### src/rtl/bsg_mem_ctrl_pkg.sv
// Shared definitions for the bsg memory-port controllers.
// The request struct is a macro so each controller can size it from its own parameters.
`ifndef BSG_MEM_CTRL_REQ_S
`define BSG_MEM_CTRL_REQ_S
`define BSG_MEM_CTRL_REQ_T(addr_w, data_w, mask_w) \
    struct packed {                                \
        logic                  w;                  \
        logic [(addr_w)-1:0]   addr;               \
        logic [(data_w)-1:0]   data;               \
        logic [(mask_w)-1:0]   mask;               \
    }
`endif

package bsg_mem_ctrl_pkg;

    localparam int bsg_byte_width_gp = 8;

endpackage

### src/rtl/bsg_mem_1rw_byte_mask_ctrl_chk.sv
// Protocol checks for the byte-mask memory controller; simulation only.
module bsg_mem_1rw_byte_mask_ctrl_chk (
    input logic clk_i,
    input logic reset_n_i,
    input logic yumi_i,
    input logic v_o,
    input logic push_i,
    input logic full_i
);

    a_yumi_needs_valid: assert property (@(posedge clk_i) disable iff (!reset_n_i) yumi_i |-> v_o);
    a_no_push_on_full:  assert property (@(posedge clk_i) disable iff (!reset_n_i) push_i |-> !full_i);

endmodule

### src/rtl/bsg_mem_1rw_byte_mask_ctrl_rbuf.sv
// Register FIFO that holds read responses until the client takes them.
// Occupancy is exported so the parent can compute request credits.
module bsg_mem_1rw_byte_mask_ctrl_rbuf #(
    parameter  int els_p   = 3,
    parameter  int width_p = 32,
    localparam int ptr_w_lp = (els_p > 1) ? $clog2(els_p) : 1,
    localparam int cnt_w_lp = $clog2(els_p + 1)
) (
    input  logic                clk_i,
    input  logic                reset_n_i,
    input  logic                push_i,
    input  logic [width_p-1:0]  data_i,
    input  logic                pop_i,
    output logic                v_o,
    output logic [width_p-1:0]  data_o,
    output logic                full_o,
    output logic [cnt_w_lp-1:0] count_o
);

    logic [width_p-1:0]  r_mem [els_p];
    logic [ptr_w_lp-1:0] r_wptr;
    logic [ptr_w_lp-1:0] r_rptr;
    logic [cnt_w_lp-1:0] r_count;
    logic                w_empty;
    logic                w_push;
    logic                w_pop;

    function automatic logic [ptr_w_lp-1:0] f_next_ptr(input logic [ptr_w_lp-1:0] p);
        if (p == ptr_w_lp'(els_p - 1)) begin
            return '0;
        end else begin
            return p + ptr_w_lp'(1);
        end
    endfunction

    assign w_empty = (r_count == cnt_w_lp'(0));
    assign full_o  = (r_count == cnt_w_lp'(els_p));
    assign w_push  = push_i & ~full_o;
    assign w_pop   = pop_i & ~w_empty;
    assign v_o     = ~w_empty;
    assign count_o = r_count;

    // An empty buffer presents zero rather than a stale entry.
    always_comb begin
        data_o = '0;
        if (!w_empty) begin
            data_o = r_mem[r_rptr];
        end else begin
            data_o = '0;
        end
    end

    // Storage, pointers and occupancy.
    always_ff @(posedge clk_i or negedge reset_n_i) begin
        if (!reset_n_i) begin
            for (int i = 0; i < els_p; i++) begin
                r_mem[i] <= '0;
            end
            r_wptr  <= '0;
            r_rptr  <= '0;
            r_count <= '0;
        end else begin
            if (w_push) begin
                r_mem[r_wptr] <= data_i;
                r_wptr        <= f_next_ptr(r_wptr);
            end
            if (w_pop) begin
                r_rptr <= f_next_ptr(r_rptr);
            end
            case ({w_push, w_pop})
                2'b10:   r_count <= r_count + cnt_w_lp'(1);
                2'b01:   r_count <= r_count - cnt_w_lp'(1);
                default: r_count <= r_count;
            endcase
        end
    end

endmodule

### src/rtl/bsg_mem_1rw_byte_mask_ctrl.sv
// Initiator-side controller for a 1RW byte-masked synchronous SRAM with a
// credit-protected read response buffer.
module bsg_mem_1rw_byte_mask_ctrl
    import bsg_mem_ctrl_pkg::*;
#(
    parameter  int els_p         = 16,
    parameter  int data_width_p  = 32,
    parameter  int resp_els_p    = 3,
    localparam int addr_width_lp = (els_p > 1) ? $clog2(els_p) : 1,
    localparam int mask_width_lp = data_width_p / bsg_byte_width_gp
) (
    input  logic                     clk_i,
    input  logic                     reset_n_i,

    input  logic                     v_i,
    output logic                     ready_and_o,
    input  logic                     w_i,
    input  logic [addr_width_lp-1:0] addr_i,
    input  logic [data_width_p-1:0]  data_i,
    input  logic [mask_width_lp-1:0] write_mask_i,

    output logic                     v_o,
    output logic [data_width_p-1:0]  data_o,
    input  logic                     yumi_i,

    output logic                     mem_v_o,
    output logic                     mem_w_o,
    output logic [addr_width_lp-1:0] mem_addr_o,
    output logic [data_width_p-1:0]  mem_data_o,
    output logic [mask_width_lp-1:0] mem_write_mask_o,
    input  logic [data_width_p-1:0]  mem_data_i
);

    localparam int cnt_w_lp = $clog2(resp_els_p + 1);
    localparam int tot_w_lp = $clog2(resp_els_p + 2);

    typedef `BSG_MEM_CTRL_REQ_T(addr_width_lp, data_width_p, mask_width_lp) req_s;

    req_s                w_req;
    logic                r_rd_pending;
    logic                w_accept;
    logic                w_rd_accept;
    logic                w_full;
    logic [cnt_w_lp-1:0] w_occ;
    logic [tot_w_lp-1:0] w_total;

    assign w_req = '{w: w_i, addr: addr_i, data: data_i, mask: write_mask_i};

    // Credits cover buffered responses plus the one read still at the memory,
    // so ready depends on registered state only.
    assign w_total     = tot_w_lp'(w_occ) + tot_w_lp'(r_rd_pending);
    assign ready_and_o = (w_total < tot_w_lp'(resp_els_p));
    assign w_accept    = v_i & ready_and_o;
    assign w_rd_accept = w_accept & ~w_req.w;

    // Memory port: pass-through, with all-zero-mask writes suppressed.
    always_comb begin
        mem_v_o          = 1'b0;
        mem_w_o          = w_req.w;
        mem_addr_o       = w_req.addr;
        mem_data_o       = w_req.data;
        mem_write_mask_o = w_req.mask;
        if (w_accept) begin
            mem_v_o = ~w_req.w | (|w_req.mask);
        end else begin
            mem_v_o = 1'b0;
        end
    end

    // Read in flight: its data appears on mem_data_i during the next cycle.
    always_ff @(posedge clk_i or negedge reset_n_i) begin
        if (!reset_n_i) begin
            r_rd_pending <= 1'b0;
        end else begin
            r_rd_pending <= w_rd_accept;
        end
    end

    bsg_mem_1rw_byte_mask_ctrl_rbuf #(
        .els_p   (resp_els_p),
        .width_p (data_width_p)
    ) u_rbuf (
        .clk_i     (clk_i),
        .reset_n_i (reset_n_i),
        .push_i    (r_rd_pending),
        .data_i    (mem_data_i),
        .pop_i     (yumi_i),
        .v_o       (v_o),
        .data_o    (data_o),
        .full_o    (w_full),
        .count_o   (w_occ)
    );

    bsg_mem_1rw_byte_mask_ctrl_chk u_chk (
        .clk_i     (clk_i),
        .reset_n_i (reset_n_i),
        .yumi_i    (yumi_i),
        .v_o       (v_o),
        .push_i    (r_rd_pending),
        .full_i    (w_full)
    );

endmodule

### config.mk
export PLATFORM = asap7
export DESIGN_NAME = bsg_mem_1rw_byte_mask_ctrl
export DESIGN_NICKNAME = d
export VERILOG_FILES = /design/src/rtl/bsg_mem_ctrl_pkg.sv /design/src/rtl/bsg_mem_1rw_byte_mask_ctrl_chk.sv /design/src/rtl/bsg_mem_1rw_byte_mask_ctrl_rbuf.sv /design/src/rtl/bsg_mem_1rw_byte_mask_ctrl.sv
export SDC_FILE = /design/constraint.sdc
export NUM_CORES = 1
export LEC_CHECK = 0
export ABC_AREA = 1
export BUFFER_PORTS_ARGS = -buffer_cell BUFx4_ASAP7_75t_R
export CAP_MARGIN = 20
export CORE_MARGIN = 1.2
export CORE_UTILIZATION = 35
export CORNER = TC
export DETAILED_ROUTE_END_ITERATION = 6
export PLACE_DENSITY_LB_ADDON = 0.08
export REMOVE_ABC_BUFFERS = 1
export SLEW_MARGIN = 20
export SYNTH_ARGS = -nofsm -noshare
export SYNTH_HDL_FRONTEND = slang
export SYNTH_HIERARCHICAL = 1
export SYNTH_MINIMUM_KEEP_SIZE = 0
export SYNTH_SLANG_ARGS = --single-unit
### constraint.sdc
# times in ps, capacitances in fF
create_clock -name clk_i -period 249 [get_ports clk_i]
set_clock_uncertainty 15 [all_clocks]
set_input_delay 24.9 -clock clk_i [delete_from_list [all_inputs] [get_ports clk_i]]
set_output_delay 24.9 -clock clk_i [all_outputs]
set_load 1 [all_outputs]
### asap7_excerpts/config.mk
# Some lines of asap7/config.mk
# A value set with ?= is a default, which the design's own settings replace.
export DONT_USE_CELLS          = *x1p*_ASAP7* *xp*_ASAP7*
export DONT_USE_CELLS          += SDF* ICG*
export IO_PLACER_H             ?= M4
export IO_PLACER_V             ?= M5
export PLACE_DENSITY ?= 0.60
export MIN_ROUTING_LAYER       ?= M2
export MIN_CLK_ROUTING_LAYER   ?= M4
export MAX_ROUTING_LAYER       ?= M7
### asap7_excerpts/tech.lef
# Some lines of asap7/lef/asap7_tech_1x_201209.lef
LAYER M1
  TYPE ROUTING ;
  DIRECTION VERTICAL ;
  PITCH 0.036 ;
  WIDTH 0.018 ;
END M1
LAYER M2
  TYPE ROUTING ;
  DIRECTION HORIZONTAL ;
  WIDTH 0.018 ;
  PITCH 0.045 0.036 ;
END M2
LAYER M3
  TYPE ROUTING ;
  DIRECTION VERTICAL ;
  PITCH 0.036 ;
  WIDTH 0.018 ;
END M3
LAYER M4
  TYPE ROUTING ;
  DIRECTION HORIZONTAL ;
  PITCH 0.048 ;
  WIDTH 0.024 ;
END M4
LAYER M5
  TYPE ROUTING ;
  DIRECTION VERTICAL ;
  PITCH 0.048 ;
  WIDTH 0.024 ;
END M5
LAYER M6
  TYPE ROUTING ;
  DIRECTION HORIZONTAL ;
  PITCH 0.064 ;
  WIDTH 0.032 ;
END M6
LAYER M7
  TYPE ROUTING ;
  DIRECTION VERTICAL ;
  PITCH 0.064 ;
  WIDTH 0.032 ;
  TYPE ROUTING ;
  DIRECTION VERTICAL ;
END M7
# Some lines of asap7/lef/asap7sc7p5t_28_R_1x_220121a.lef
SITE asap7sc7p5t
  CLASS CORE ;
  SIZE 0.054 BY 0.270 ;
END asap7sc7p5t
### asap7_excerpts/setRC.tcl
# Some lines of asap7/setRC.tcl
# Resistance in kohm and capacitance in fF, per um of wire. Final timing uses extracted values instead.
set_layer_rc -layer M2 -resistance 4.62311E-02 -capacitance 1.84542E-01
set_layer_rc -layer M3 -resistance 3.63251E-02 -capacitance 1.53955E-01
set_layer_rc -layer M4 -resistance 2.03083E-02 -capacitance 1.89434E-01
set_layer_rc -layer M5 -resistance 1.93005E-02 -capacitance 1.71593E-01
set_layer_rc -layer M6 -resistance 1.18619E-02 -capacitance 1.76146E-01
set_layer_rc -layer M7 -resistance 1.25311E-02 -capacitance 1.47030E-01
set_wire_rc -signal -resistance 3.23151E-02 -capacitance 1.73323E-01
set_wire_rc -clock -resistance 5.13971E-02 -capacitance 1.44549E-01
### asap7_excerpts/cells.lib
/* Parts of the Liberty data used for synthesis and timing (excerpt, values as in the source). It
   holds, for a selection of cell families, the type with the most total area after synthesis (run
   1). It also covers part of the worst setup path after layout (run 1). Delay tables are given for
   some arcs of that path. Units and nominal conditions, the same in each file, are given once.
   Other cells, attributes and tables are omitted. */
/* asap7/lib/NLDM/asap7sc7p5t_AO_RVT_TT_nldm_211120.lib.gz */
library (asap7sc7p5t_AO_RVT_TT_nldm_211120) {
  delay_model : table_lookup;
  capacitive_load_unit (1,ff);
  leakage_power_unit : "1pW";
  time_unit : "1ps";
  voltage_unit : "1V";
  input_threshold_pct_fall : 50;
  input_threshold_pct_rise : 50;
  nom_temperature : 25;
  nom_voltage : 0.7;
  output_threshold_pct_fall : 50;
  output_threshold_pct_rise : 50;
  slew_lower_threshold_pct_fall : 10;
  slew_lower_threshold_pct_rise : 10;
  slew_upper_threshold_pct_fall : 90;
  slew_upper_threshold_pct_rise : 90;
  operating_conditions (PVT_0P7V_25C) {
    process : 1;
    temperature : 25;
    voltage : 0.7;
  }
  lu_table_template (delay_template_7x7_x1) {
    variable_1 : input_net_transition;
    variable_2 : total_output_net_capacitance;
  }
  cell (AOI21x1_ASAP7_75t_R) {
    area : 0.11664;
    pin (Y) {
      direction : output;
      function : "(!A1 * !B) + (!A2 * !B)";
      timing () {
        related_pin : "A2";
        timing_sense : negative_unate;
        timing_type : combinational;
        cell_fall (delay_template_7x7_x1) {
          index_1 ("5, 10, 20, 40, 80, 160, 320");
          index_2 ("0.36, 0.72, 1.44, 2.88, 5.76, 11.52, 23.04");
          values ( \
            "6.73673, 7.811, 9.91174, 14.0489, 22.2616, 38.611, 71.2848", \
            "7.90629, 9.02455, 11.1392, 15.2868, 23.5011, 39.8788, 72.515", \
            "9.68339, 10.9649, 13.3614, 17.7008, 25.9404, 42.3269, 74.9015", \
            "12.2613, 13.8808, 16.7794, 21.8327, 30.7354, 47.1422, 79.8268", \
            "15.6422, 17.7701, 21.5903, 27.9274, 38.5339, 56.5924, 89.5696", \
            "19.6547, 22.5813, 27.8031, 36.315, 50.07, 71.9554, 108.557", \
            "24.397, 28.3656, 35.4219, 46.8271, 65.4933, 93.9671, 138.275" \
          );
        }
      }
    }
    pin (A1) {
      direction : input;
      capacitance : 1.11252;
    }
    pin (A2) {
      direction : input;
      capacitance : 0.963289;
    }
    pin (B) {
      direction : input;
      capacitance : 1.13437;
    }
  }
}
/* asap7/lib/NLDM/asap7sc7p5t_OA_RVT_TT_nldm_211120.lib.gz */
library (asap7sc7p5t_OA_RVT_TT_nldm_211120) {
  lu_table_template (delay_template_7x7_x1) {
    variable_1 : input_net_transition;
    variable_2 : total_output_net_capacitance;
  }
  cell (OAI21x1_ASAP7_75t_R) {
    area : 0.11664;
    leakage_power () {
      value : 140.085;
    }
    pin (Y) {
      direction : output;
      function : "(!A1 * !A2) + (!B)";
      timing () {
        related_pin : "A1";
        timing_sense : negative_unate;
        timing_type : combinational;
        cell_rise (delay_template_7x7_x1) {
          index_1 ("5, 10, 20, 40, 80, 160, 320");
          index_2 ("0.72, 1.44, 2.88, 5.76, 11.52, 23.04, 46.08");
          values ( \
            "10.3316, 13.1814, 18.8372, 30.0249, 52.3277, 96.8692, 185.869", \
            "11.8486, 14.727, 20.4185, 31.5702, 53.9106, 98.4307, 187.404", \
            "14.9952, 18.023, 23.7343, 34.8714, 57.1136, 101.681, 190.586", \
            "19.4931, 23.4895, 30.292, 41.7025, 63.7443, 108.134, 197.146", \
            "25.6414, 30.8957, 39.9554, 54.438, 77.4349, 121.961, 210.727", \
            "34.0132, 41.0289, 53.0984, 72.1754, 102.44, 149.52, 238.686", \
            "46.4748, 55.475, 71.1027, 96.6761, 136.315, 198.535, 293.891" \
          );
        }
      }
    }
    pin (A1) {
      direction : input;
      capacitance : 1.1124;
    }
    pin (A2) {
      direction : input;
      capacitance : 0.952497;
    }
    pin (B) {
      direction : input;
      capacitance : 1.25069;
    }
  }
}
/* asap7/lib/NLDM/asap7sc7p5t_SEQ_RVT_TT_nldm_220123.lib */
library (asap7sc7p5t_SEQ_RVT_TT_nldm_220123) {
  cell (DFFASRHQNx1_ASAP7_75t_R) {
    area : 0.37908;
    leakage_power () {
      value : 288.555;
    }
    pin (QN) {
      direction : output;
      function : "IQN";
    }
    pin (CLK) {
      direction : input;
      capacitance : 0.462899;
    }
    pin (D) {
      direction : input;
      capacitance : 0.561679;
    }
    pin (RESETN) {
      direction : input;
      capacitance : 0.73979;
    }
    pin (SETN) {
      direction : input;
      capacitance : 1.07945;
    }
    ff (IQN,IQNN) {
      clear : "!SETN";
      clocked_on : "CLK";
      next_state : "!D";
      preset : "!RESETN";
    }
  }
}
/* asap7/lib/NLDM/asap7sc7p5t_SIMPLE_RVT_TT_nldm_211120.lib.gz */
library (asap7sc7p5t_SIMPLE_RVT_TT_nldm_211120) {
  cell (NOR2x1_ASAP7_75t_R) {
    area : 0.08748;
    leakage_power () {
      value : 82.0628;
    }
    pin (Y) {
      direction : output;
      function : "(!A * !B)";
    }
    pin (A) {
      direction : input;
      capacitance : 1.00136;
    }
    pin (B) {
      direction : input;
      capacitance : 1.01718;
    }
  }
}
# ---- The excerpt's cells in the synthesized netlist (run 1)
# cell_type count total_area_um2
set synth_cell_usage {}
lappend synth_cell_usage {DFFASRHQNx1 103 39.045}
lappend synth_cell_usage {OAI21x1 233 27.177}
lappend synth_cell_usage {NOR2x1 69 6.036}
lappend synth_cell_usage {AOI21x1 32 3.732}
lappend synth_cell_usage {{other types (16)} 288 20.514}
lappend synth_cell_usage {total 725 96.505}

# ---- Slew, load and delay along the final worst setup path (run 1)
# With extracted wires. A load is pins plus wire; the timer also models wire resistance, so a delay can differ from the table's value at that load.
dict set report layout_path_start {
  kind {register to output}
  launch_clock_arrival_ps 67.9
}
# cell_type pins edge_in_out input_wire_delay_ps in_slew_ps output_load_fF cell_delay_ps out_arrival_ps
set layout_path_arcs {}
lappend layout_path_arcs {DFFASRHQNx1 {CLK to QN} {rise to rise} 0.0 31.9 3.25 75.0 142.9}
lappend layout_path_arcs {BUFx12 {A to Y} {rise to rise} 0.4 43.3 43.71 46.1 189.4}
lappend layout_path_arcs {NOR2x1 {A to Y} {rise to fall} 11.6 57.3 1.35 24.6 225.6}
lappend layout_path_arcs {OAI21x1 {A1 to Y} {fall to rise} 0.1 24.7 1.19 18.2 243.9}
lappend layout_path_arcs {AOI21x1 {A2 to Y} {rise to fall} 0.1 21.1 0.72 11.1 255.1}
lappend layout_path_arcs {BUFx4 {A to Y} {fall to fall} 0.1 13.4 1.19 27.0 282.1}
dict set report layout_capture {
  t_arrival_ps 282.3
  required_ps 209.1
  path_slack_ps -73.2
}

==> impl_metrics.toml, run 1 <==
[run_status]
status = "complete, but fails checks"
violations = "negative setup slack"

[timing]
rsz0062_at_grt = "yes"
period_needed_ps = 322
finalCritPeriodShare = 1.29
fmax_mhz = 3100
finalHoldViolCount = 0
worstMarginPinSlew_ps = 91.9
finalSetupViolations = 134
slew_viol_final = 0
slew-limit-headroom = 0.713
setup_slack_ps = -73.2

[floorplanning]
rows = 60
die_h_um = 19.0
die_w_um = 19.0
die_area_sq_um = 361
core_sq_um = 268
ioPinCount = 153
start_util = 0.360

[cts]
cts_made_buffers = 9
clk_pin_slew_ps = 33
clock-sinks = 103
cts_buffer_depth = 2
ctsRootBufferMaster = "BUFx4"
clkLatencyLatePin_ps = 68
htreeDepth = 3
cts_tree = "built"

[global_route]
grt_usage = 0.0810
grt_max_degree = 43
grt_first_pass_wirelength_um = 3680
gr-total-overflow = 0
grt_pass1_vias = 6794

[route]
route.detailed.drc = 0
wl_per_cell_um = 2.29
drtPass1Iterations = 3
dr.first_iter.drc_count = 105
detail-route-antenna-nets = 0
routed_wl_um = 2510
vias_per_cell = 6.59
vias = 7204

[worst_setup_path]
r2r-start = "u_rbuf/count_o[0]"
ff2ff_setup_slack_ps = -23
crit_type = "reg -> out"
critical_path.slowest_cell = "DFFASRHQNx1"
worst_ep_arrival_time_ps = 282
startpoint_type = "flop"
reg2reg_depth = 6
endpoint_kind = "output pin"
cp_cell_sequence = "BUFx12 -> NOR2x1 -> OAI21x1 -> AOI21x1 -> BUFx4"
reg2reg_to = "u_rbuf/r_mem[73]"
slowest_delay_ps = 75
required_ps = 209
path_max_fanout = 33

[layout]
final_nets = 1046
layout.cells.non_filler = 1094
drive_above_1_share = 0.269
post-route-util = 0.459
area_delta_synth_final_pct = 27.5
antenna_cells = 0

[logic_synthesis]
synth_area_sq_um = 96.4
avgSynthCellArea_sq_um = 0.133
ys_warn_count = 33
netlist_instances = 724

[worst_hold_path]
worstHoldPathCells = 5
hold_class = "in -> reg"
min_from = "mem_data_i[2]"
hold_end = "u_rbuf/r_mem[34]"

[placed_design]
post-place-ws_ps = 1.89
gp_congestion = 0.534
place_hpwl_um = 1530
io_buffers = 80
dp.cells = 969

[power_and_ir_drop]
p_per_area_nw_per_um2 = 25900
ir_drop_uv = 9830
p_leak_uw = 0.0946

[job]
cap_viol_max_count = 0
[state kept, by name, summed over array words and instances, names as in the netlist]
name / cells
u_rbuf/r_rptr: 2
u_rbuf/r_wptr: 2
r_rd_pending: 1
u_rbuf/count_o: 2
u_rbuf/r_mem: 96
[cell usage in the layout (no fill, tap or decap)]
cell and instances:
BUFx12f 21, TIEHIx1 103, DFFASRHQNx1 103, BUFx10 2, BUFx6f 15, BUFx4 84, BUFx2 75, BUFx24 1
AO21x1 1, INVx4 1, OAI21x1 233, BUFx12 1, INVx6 1, NAND2x1 8, NOR2x1 68, NAND2x2 5
BUFx8 2, OR2x6 3, BUFx3 32, OR3x1 32, BUFx4f 5, INVx1 132, XOR2x2 1, INVx5 3
AOI21x1 32, INVx3 4, BUFx16f 2, INVx2 4
[metal layers]
metal  track usage  vias to the layer above  wire length [um]
M7               0                        -                 0
M3           0.161                      316              1190
M1               -                     2622                 -
M4          0.0256                      101               204
M2           0.184                     4113               993
M6          0.0141                        8                45
M5          0.0174                       44                71
[layout make-up]
cell class,instances,area (sq um)
tap,120,3.50
fill,1389,145
clock buffer,11,1.27
clock inverter,5,0.496
tie,103,4.51
inverter,140,6.31
timing repair buffer,229,25.9
multi-input combinational,383,41.9
sequential,103,39.0
[how the worst max path moves through the flow]
stage / endpoint / cells after the start / from
2_1_floorplan: u_rbuf/r_wptr[0] / 3 / u_rbuf/count_o[1]
3_5_place_dp: u_rbuf/r_mem[82] / 4 / u_rbuf/count_o[1]
6_report: data_o[18] / 5 / u_rbuf/r_rptr[0]
5_1_grt: data_o[20] / 5 / u_rbuf/r_rptr[0]
3_3_place_gp: data_o[15] / 6 / u_rbuf/r_rptr[0]
4_1_cts: data_o[7] / 5 / u_rbuf/r_rptr[0]
[worst max-delay path, delay by kind of cell, from the launching register on]
family                 cells  cell delay [ps]
DFF                        1               75
buffers and inverters      2               73
AOI/OAI and AO/OA          2               29
and+or+nand+nor            1               25
[per-stage QoR]
| stage | hold slack (ps) | setup TNS, ps | total power [uW] | area [sq um] |
|---|---|---|---|---|
| floorplan | -11.3 | -50069 | 2320 | 91.4 |
| global placement | 17.1 | 0 | 2730 | 108 |
| detailed placement | 17.1 | 0 | 2750 | 108 |
| CTS | 0.0950 | -2307 | 3110 | 117 |
| global route | 0.478 | -4778 | 3330 | 123 |
| finish | 3.76 | -3761 | 3180 | 123 |
[power by group]
part           switching (uW)  internal, uW
Combinational            1090           797
Sequential                174           834
Clock                     179           105
[repair_timing]
action	in CTS	in global routing
setup buffers	9	13
hold endpoints to repair	204	1
pin swaps	4	13
hold buffers	74	1
gates cloned	1	13
resized for setup	13	66
setup endpoints to repair	35	114
Note: power is estimated with default switching activity, not from simulation.
==> run 2, diff against run 1 <==
- HOLD_SLACK_MARGIN: not set -> 6.0
==> impl_metrics.toml, run 2 (synthesized netlist as in run 1, its figures left out) <==
[timing]
period_needed_ps = 325
setup_slack_ps = -75.7
setup_tns_ps = -4017
finalSetupViolations = 134
finalHoldViolCount = 0
worstMarginPinSlew_ps = 90.0
fmax_mhz = 3080
slew-limit-headroom = 0.719
slew_viol_final = 0
rsz0062_at_grt = "yes"
finalCritPeriodShare = 1.30

[worst_setup_path]
endpoint_kind = "output pin"
reg2reg_depth = 6
r2r-start = "u_rbuf/count_o[0]"
worst_ep_arrival_time_ps = 285
cp_top_family = "flip-flops"
cp_cell_sequence = "BUFx12 -> NOR2x1 -> OAI21x1 -> AOI21x1 -> BUFx4"
path_buf_inv = 2
crit_type = "reg -> out"
ff2ff_setup_slack_ps = -27
reg2reg_to = "u_rbuf/count_o[0]"
startpoint_type = "flop"
path_max_fanout = 33
required_ps = 209
critical_path.slowest_cell = "DFFASRHQNx1"
slowest_delay_ps = 75

[layout]
top_register = "u_rbuf/r_mem"
drive_above_1_share = 0.294
final_cell_mix = "233 x OAI21x1, 132 x INVx1, 108 x BUFx2"
final_nets = 1080
area_delta_synth_final_pct = 30.5
antenna_cells = 0
largest_reg_flops = 96
final_common_cell = "OAI21x1"

[route]
drtPass1Iterations = 3
routed_wl_um = 2540
dr.first_iter.drc_count = 84
wl_per_cell_um = 2.25
vias = 7370
detail-route-antenna-nets = 0
route.detailed.drc = 0
vias_per_cell = 6.53

[placed_design]
place_hpwl_um = 1530
post-place-ws_ps = 1.89
io_buffers = 80
gp_congestion = 0.534

[global_route]
grt_usage = 0.0815
gr-total-overflow = 0
grt_first_pass_wirelength_um = 3720
grt_max_degree = 43
grt_pass1_vias = 6927

[cts]
clock-sinks = 103
clkLatencyLatePin_ps = 68
clk_pin_slew_ps = 32
ctsRootBufferMaster = "BUFx4"
cts_tree = "built"
htreeDepth = 3
cts_made_buffers = 9
cts_buffer_depth = 2

[power_and_ir_drop]
p_per_area_nw_per_um2 = 25400
ir_drop_uv = 8710
p_leak_uw = 0.0976

[job]
cap_viol_max_count = 0

[worst_hold_path]
min_from = "mem_data_i[15]"
hold_end = "u_rbuf/r_mem[79]"
hold_class = "in -> reg"
worstHoldPathCells = 5

[floorplanning]
ioPinCount = 153
die_h_um = 19.0
rows = 60
core_sq_um = 268
die_area_sq_um = 361
die_w_um = 19.0
start_util = 0.360

[run_status]
violations = "negative setup slack"
status = "complete, but fails checks"
[run 2: layer usage]
metal / share of wire / GRT usage / wire length [um] / vias up
M7: 0.00039 / 0 / 1 / -
M4: 0.083 / 0.0260 / 210 / 100
M6: 0.015 / 0.0141 / 39 / 12
M5: 0.028 / 0.0174 / 72 / 48
M3: 0.48 / 0.162 / 1210 / 334
M2: 0.40 / 0.186 / 1000 / 4186
M1: - / - / - / 2690
[run 2: metrics by stage]
step                hold WS (ps)  instances  total power, uW  utilization  cell area (sq um)
floorplan                  -11.3        729             2320            -               91.4
global placement            17.1        969             2730        0.404                108
CTS                         6.63       1100             3120        0.445                119
global route                7.26       1128             3350        0.470                126
finish                      9.97       1128             3200        0.470                126
detailed placement          17.1        969             2750        0.404                108
[run 2: worst max-delay path by stage]
stage,to,startpoint,cells past startpoint,slack [ps]
global placement,data_o[15],u_rbuf/r_rptr[0],6,5
detailed placement,u_rbuf/r_mem[82],u_rbuf/count_o[1],4,2
CTS,data_o[7],u_rbuf/r_rptr[0],5,-72
floorplan,u_rbuf/r_wptr[0],u_rbuf/count_o[1],3,-428
finish,data_o[18],u_rbuf/r_rptr[0],5,-76
global route,data_o[20],u_rbuf/r_rptr[0],6,-82
[run 2: report_power, final]
part           internal, uW  switching [uW]
logic                   812            1090
clock network           105             180
registers               834             173
[run 2: area by class of cell]
class | count | area, sq um
Fill cell | 1423 | 142
Multi-Input combinational cell | 383 | 41.8
Tie cell | 103 | 4.51
Clock inverter | 5 | 0.496
Timing Repair Buffer | 263 | 28.9
Clock buffer | 11 | 1.27
Inverter | 140 | 6.28
Sequential cell | 103 | 39.0
Tap cell | 120 | 3.50
[run 2: worst min-delay path, cell delays in order]
cell	delay, ps
BUFx2	15
BUFx4	24
BUFx2	18
INVx1	17
OAI21x1	11
[run 2: timing repair]
action	CTS	global route
hold endpoints to repair	204	3
pin swaps	4	12
setup buffers	9	11
hold buffers	105	1
gates resized for setup	13	75
cloned	1	18
setup endpoints to repair	35	114
==> run 3, diff against run 2 <==
--- a/config.mk
+++ b/config.mk
@@ -23 +23,2 @@
 export SYNTH_SLANG_ARGS = --single-unit
+export TNS_END_PERCENT = 1
==> constraint.sdc (replaced) <==
# times in ps, capacitances in fF
create_clock -name clk_i -period 249 [get_ports clk_i]
set_clock_uncertainty 15 [all_clocks]
set_input_delay 37.35 -clock clk_i [delete_from_list [all_inputs] [get_ports clk_i]]
set_output_delay 37.35 -clock clk_i [all_outputs]
set_load 1 [all_outputs]
==> impl_metrics.toml, run 3 (synthesized netlist as in run 1, its figures left out) <==
[run_status]
status = "complete, but fails checks"
violations = "negative setup slack"

[floorplanning]
start_util = 0.360
rows = 60
ioPinCount = 153
die_h_um = 19.0
core_sq_um = 268
die_w_um = 19.0
die_area_sq_um = 361

[timing]
finalSetupViolations = 125
setup_slack_ps = -77.4
slew_viol_final = 0
fmax_mhz = 3060
period_needed_ps = 326
slew-limit-headroom = 0.509
worstMarginPinSlew_ps = 157
finalCritPeriodShare = 1.31
rsz0062_at_grt = "yes"
finalHoldViolCount = 0

[layout]
final_cell_mix = "233 x OAI21x1, 132 x INVx1, 103 x DFFASRHQNx1, 103 x TIEHIx1, 87 x BUFx4"
post-route-util = 0.444
final_common_cell = "OAI21x1"
fill_cells = 1428
drive_above_1_share = 0.261
antenna_cells = 0
postLayoutCellArea_sq_um = 119
final_nets = 1034
top_register = "u_rbuf/r_mem"
area_delta_synth_final_pct = 23.2
largest_reg_flops = 96

[worst_setup_path]
startpoint_type = "flop"
r2r-start = "u_rbuf/count_o[1]"
reg2reg_to = "u_rbuf/r_mem[71]"
path_max_fanout = 25
required_ps = 197
crit_type = "reg -> out"
ff2ff_setup_slack_ps = -15
reg2reg_depth = 6
critPathCapture = "data_o[4]"
critPathLaunch = "u_rbuf/r_rptr[0]"
endpoint_kind = "output pin"
worst_ep_arrival_time_ps = 274

[cts]
cts_made_buffers = 9
ctsRootBufferMaster = "BUFx4"
clk_pin_slew_ps = 30
clkLatencyLatePin_ps = 67
cts_tree = "built"
clock-sinks = 103
htreeDepth = 3
cts_buffer_depth = 2

[power_and_ir_drop]
p_per_area_nw_per_um2 = 26000
combinationalPowerShare = 0.582
p_switching_uw = 1410
p_leak_uw = 0.0841
switching_share = 0.455
seq_power_share = 0.327
ir_drop_uv = 8640
p_int_uw = 1690
power_frac_clock = 0.091

[route]
vias = 6955
route.detailed.drc = 0
dr.first_iter.drc_count = 111
detail-route-antenna-nets = 0
drtPass1Iterations = 4
routed_wl_um = 2320
vias_per_cell = 6.43
wl_per_cell_um = 2.15

[placed_design]
placed_cell_area_sq_um = 110
place_hpwl_um = 1630
io_buffers = 80
gp_congestion = 0.519

[worst_hold_path]
worstHoldPathCells = 4
hold_class = "in -> reg"

[global_route]
grt_max_degree = 34
grt_usage = 0.0797
gr-total-overflow = 0
grt_pass1_vias = 6691
grt_first_pass_wirelength_um = 3680

[job]
cap_viol_max_count = 0
[run 3: changes by cell type in the layout (fill, tap and decap cells not counted), moves of 2 or more]
cell     previous run  this run
BUFx12f            24         7
BUFx16f             2         0
BUFx2             108        75
BUFx3              29        26
BUFx4              84        87
BUFx4f              4         2
BUFx6f             17        29
INVx5               3         1
OR2x2               1         3
OR2x6               2         0
[run 3: critical path: stages (launching register included)]
cell         delay [ps]
DFFASRHQNx1          77
INVx3                19
BUFx10               32
NOR2x1               18
OAI21x1              15
AOI21x1              11
BUFx4                27
[run 3: cell type report]
type                    count  area [sq um]  area share
inverters                 140          6.27      0.0528
repair buffers            217          22.1       0.186
well taps                 120          3.50      0.0295
multi-input cells         383          41.7       0.351
clock buffers              12          1.37      0.0115
flip-flops and latches    103          39.0       0.329
clock inverters             4         0.335     0.00282
tie cells                 103          4.51      0.0379
[run 3: per-stage QoR]
step	hold WS, ps	total power (uW)	std cells	TNS [ps]	worst slack [ps]
6_report	9.88	3090	1082	-3422	-77.4
5_1_grt	7.47	3250	1082	-4775	-91.3
4_1_cts	7.39	3120	1081	-3652	-79.5
3_5_place_dp	45.5	2790	990	-56.6	-3.37
3_3_place_gp	45.3	2770	990	-4.26	-3.09
2_1_floorplan	1.19	2320	729	-50468	-428
[run 3: worst min-delay path by stage]
stage | from | endpoint | slack [ps]
final | yumi_i | u_rbuf/r_rptr[0] | 10
after global routing | v_i | r_rd_pending | 7
after CTS | reset_n_i | u_rbuf/r_mem[12] | 7
after detailed placement | w_i | r_rd_pending | 45
after global placement | w_i | r_rd_pending | 45
after floorplan | reset_n_i | r_rd_pending | 1
[run 3: per-layer routing]
metal,wire length [um],vias up,track usage
M2,925,3876,0.186
M3,1090,324,0.153
M7,0,-,0
M1,-,2598,-
M6,43,6,0.0141
M5,77,46,0.0200
M4,191,105,0.0239
[run 3: repair_timing]
action                                  CTS  global route
pin swaps                                 3             0
endpoints found under the hold margin   133            14
endpoints found under the setup margin   83           133
resized for setup                        17             2
setup buffers                             2             0
hold buffers                             73             1
[run 3: power groups by stage]
stage | combinational (uW) | clock, uW | sequential [uW]
3_5_place_dp | 1760 | 0 | 1030
2_1_floorplan | 1240 | 0 | 1080
5_1_grt | 1910 | 303 | 1030
4_1_cts | 1820 | 286 | 1010
6_report | 1800 | 281 | 1010
3_3_place_gp | 1750 | 0 | 1030
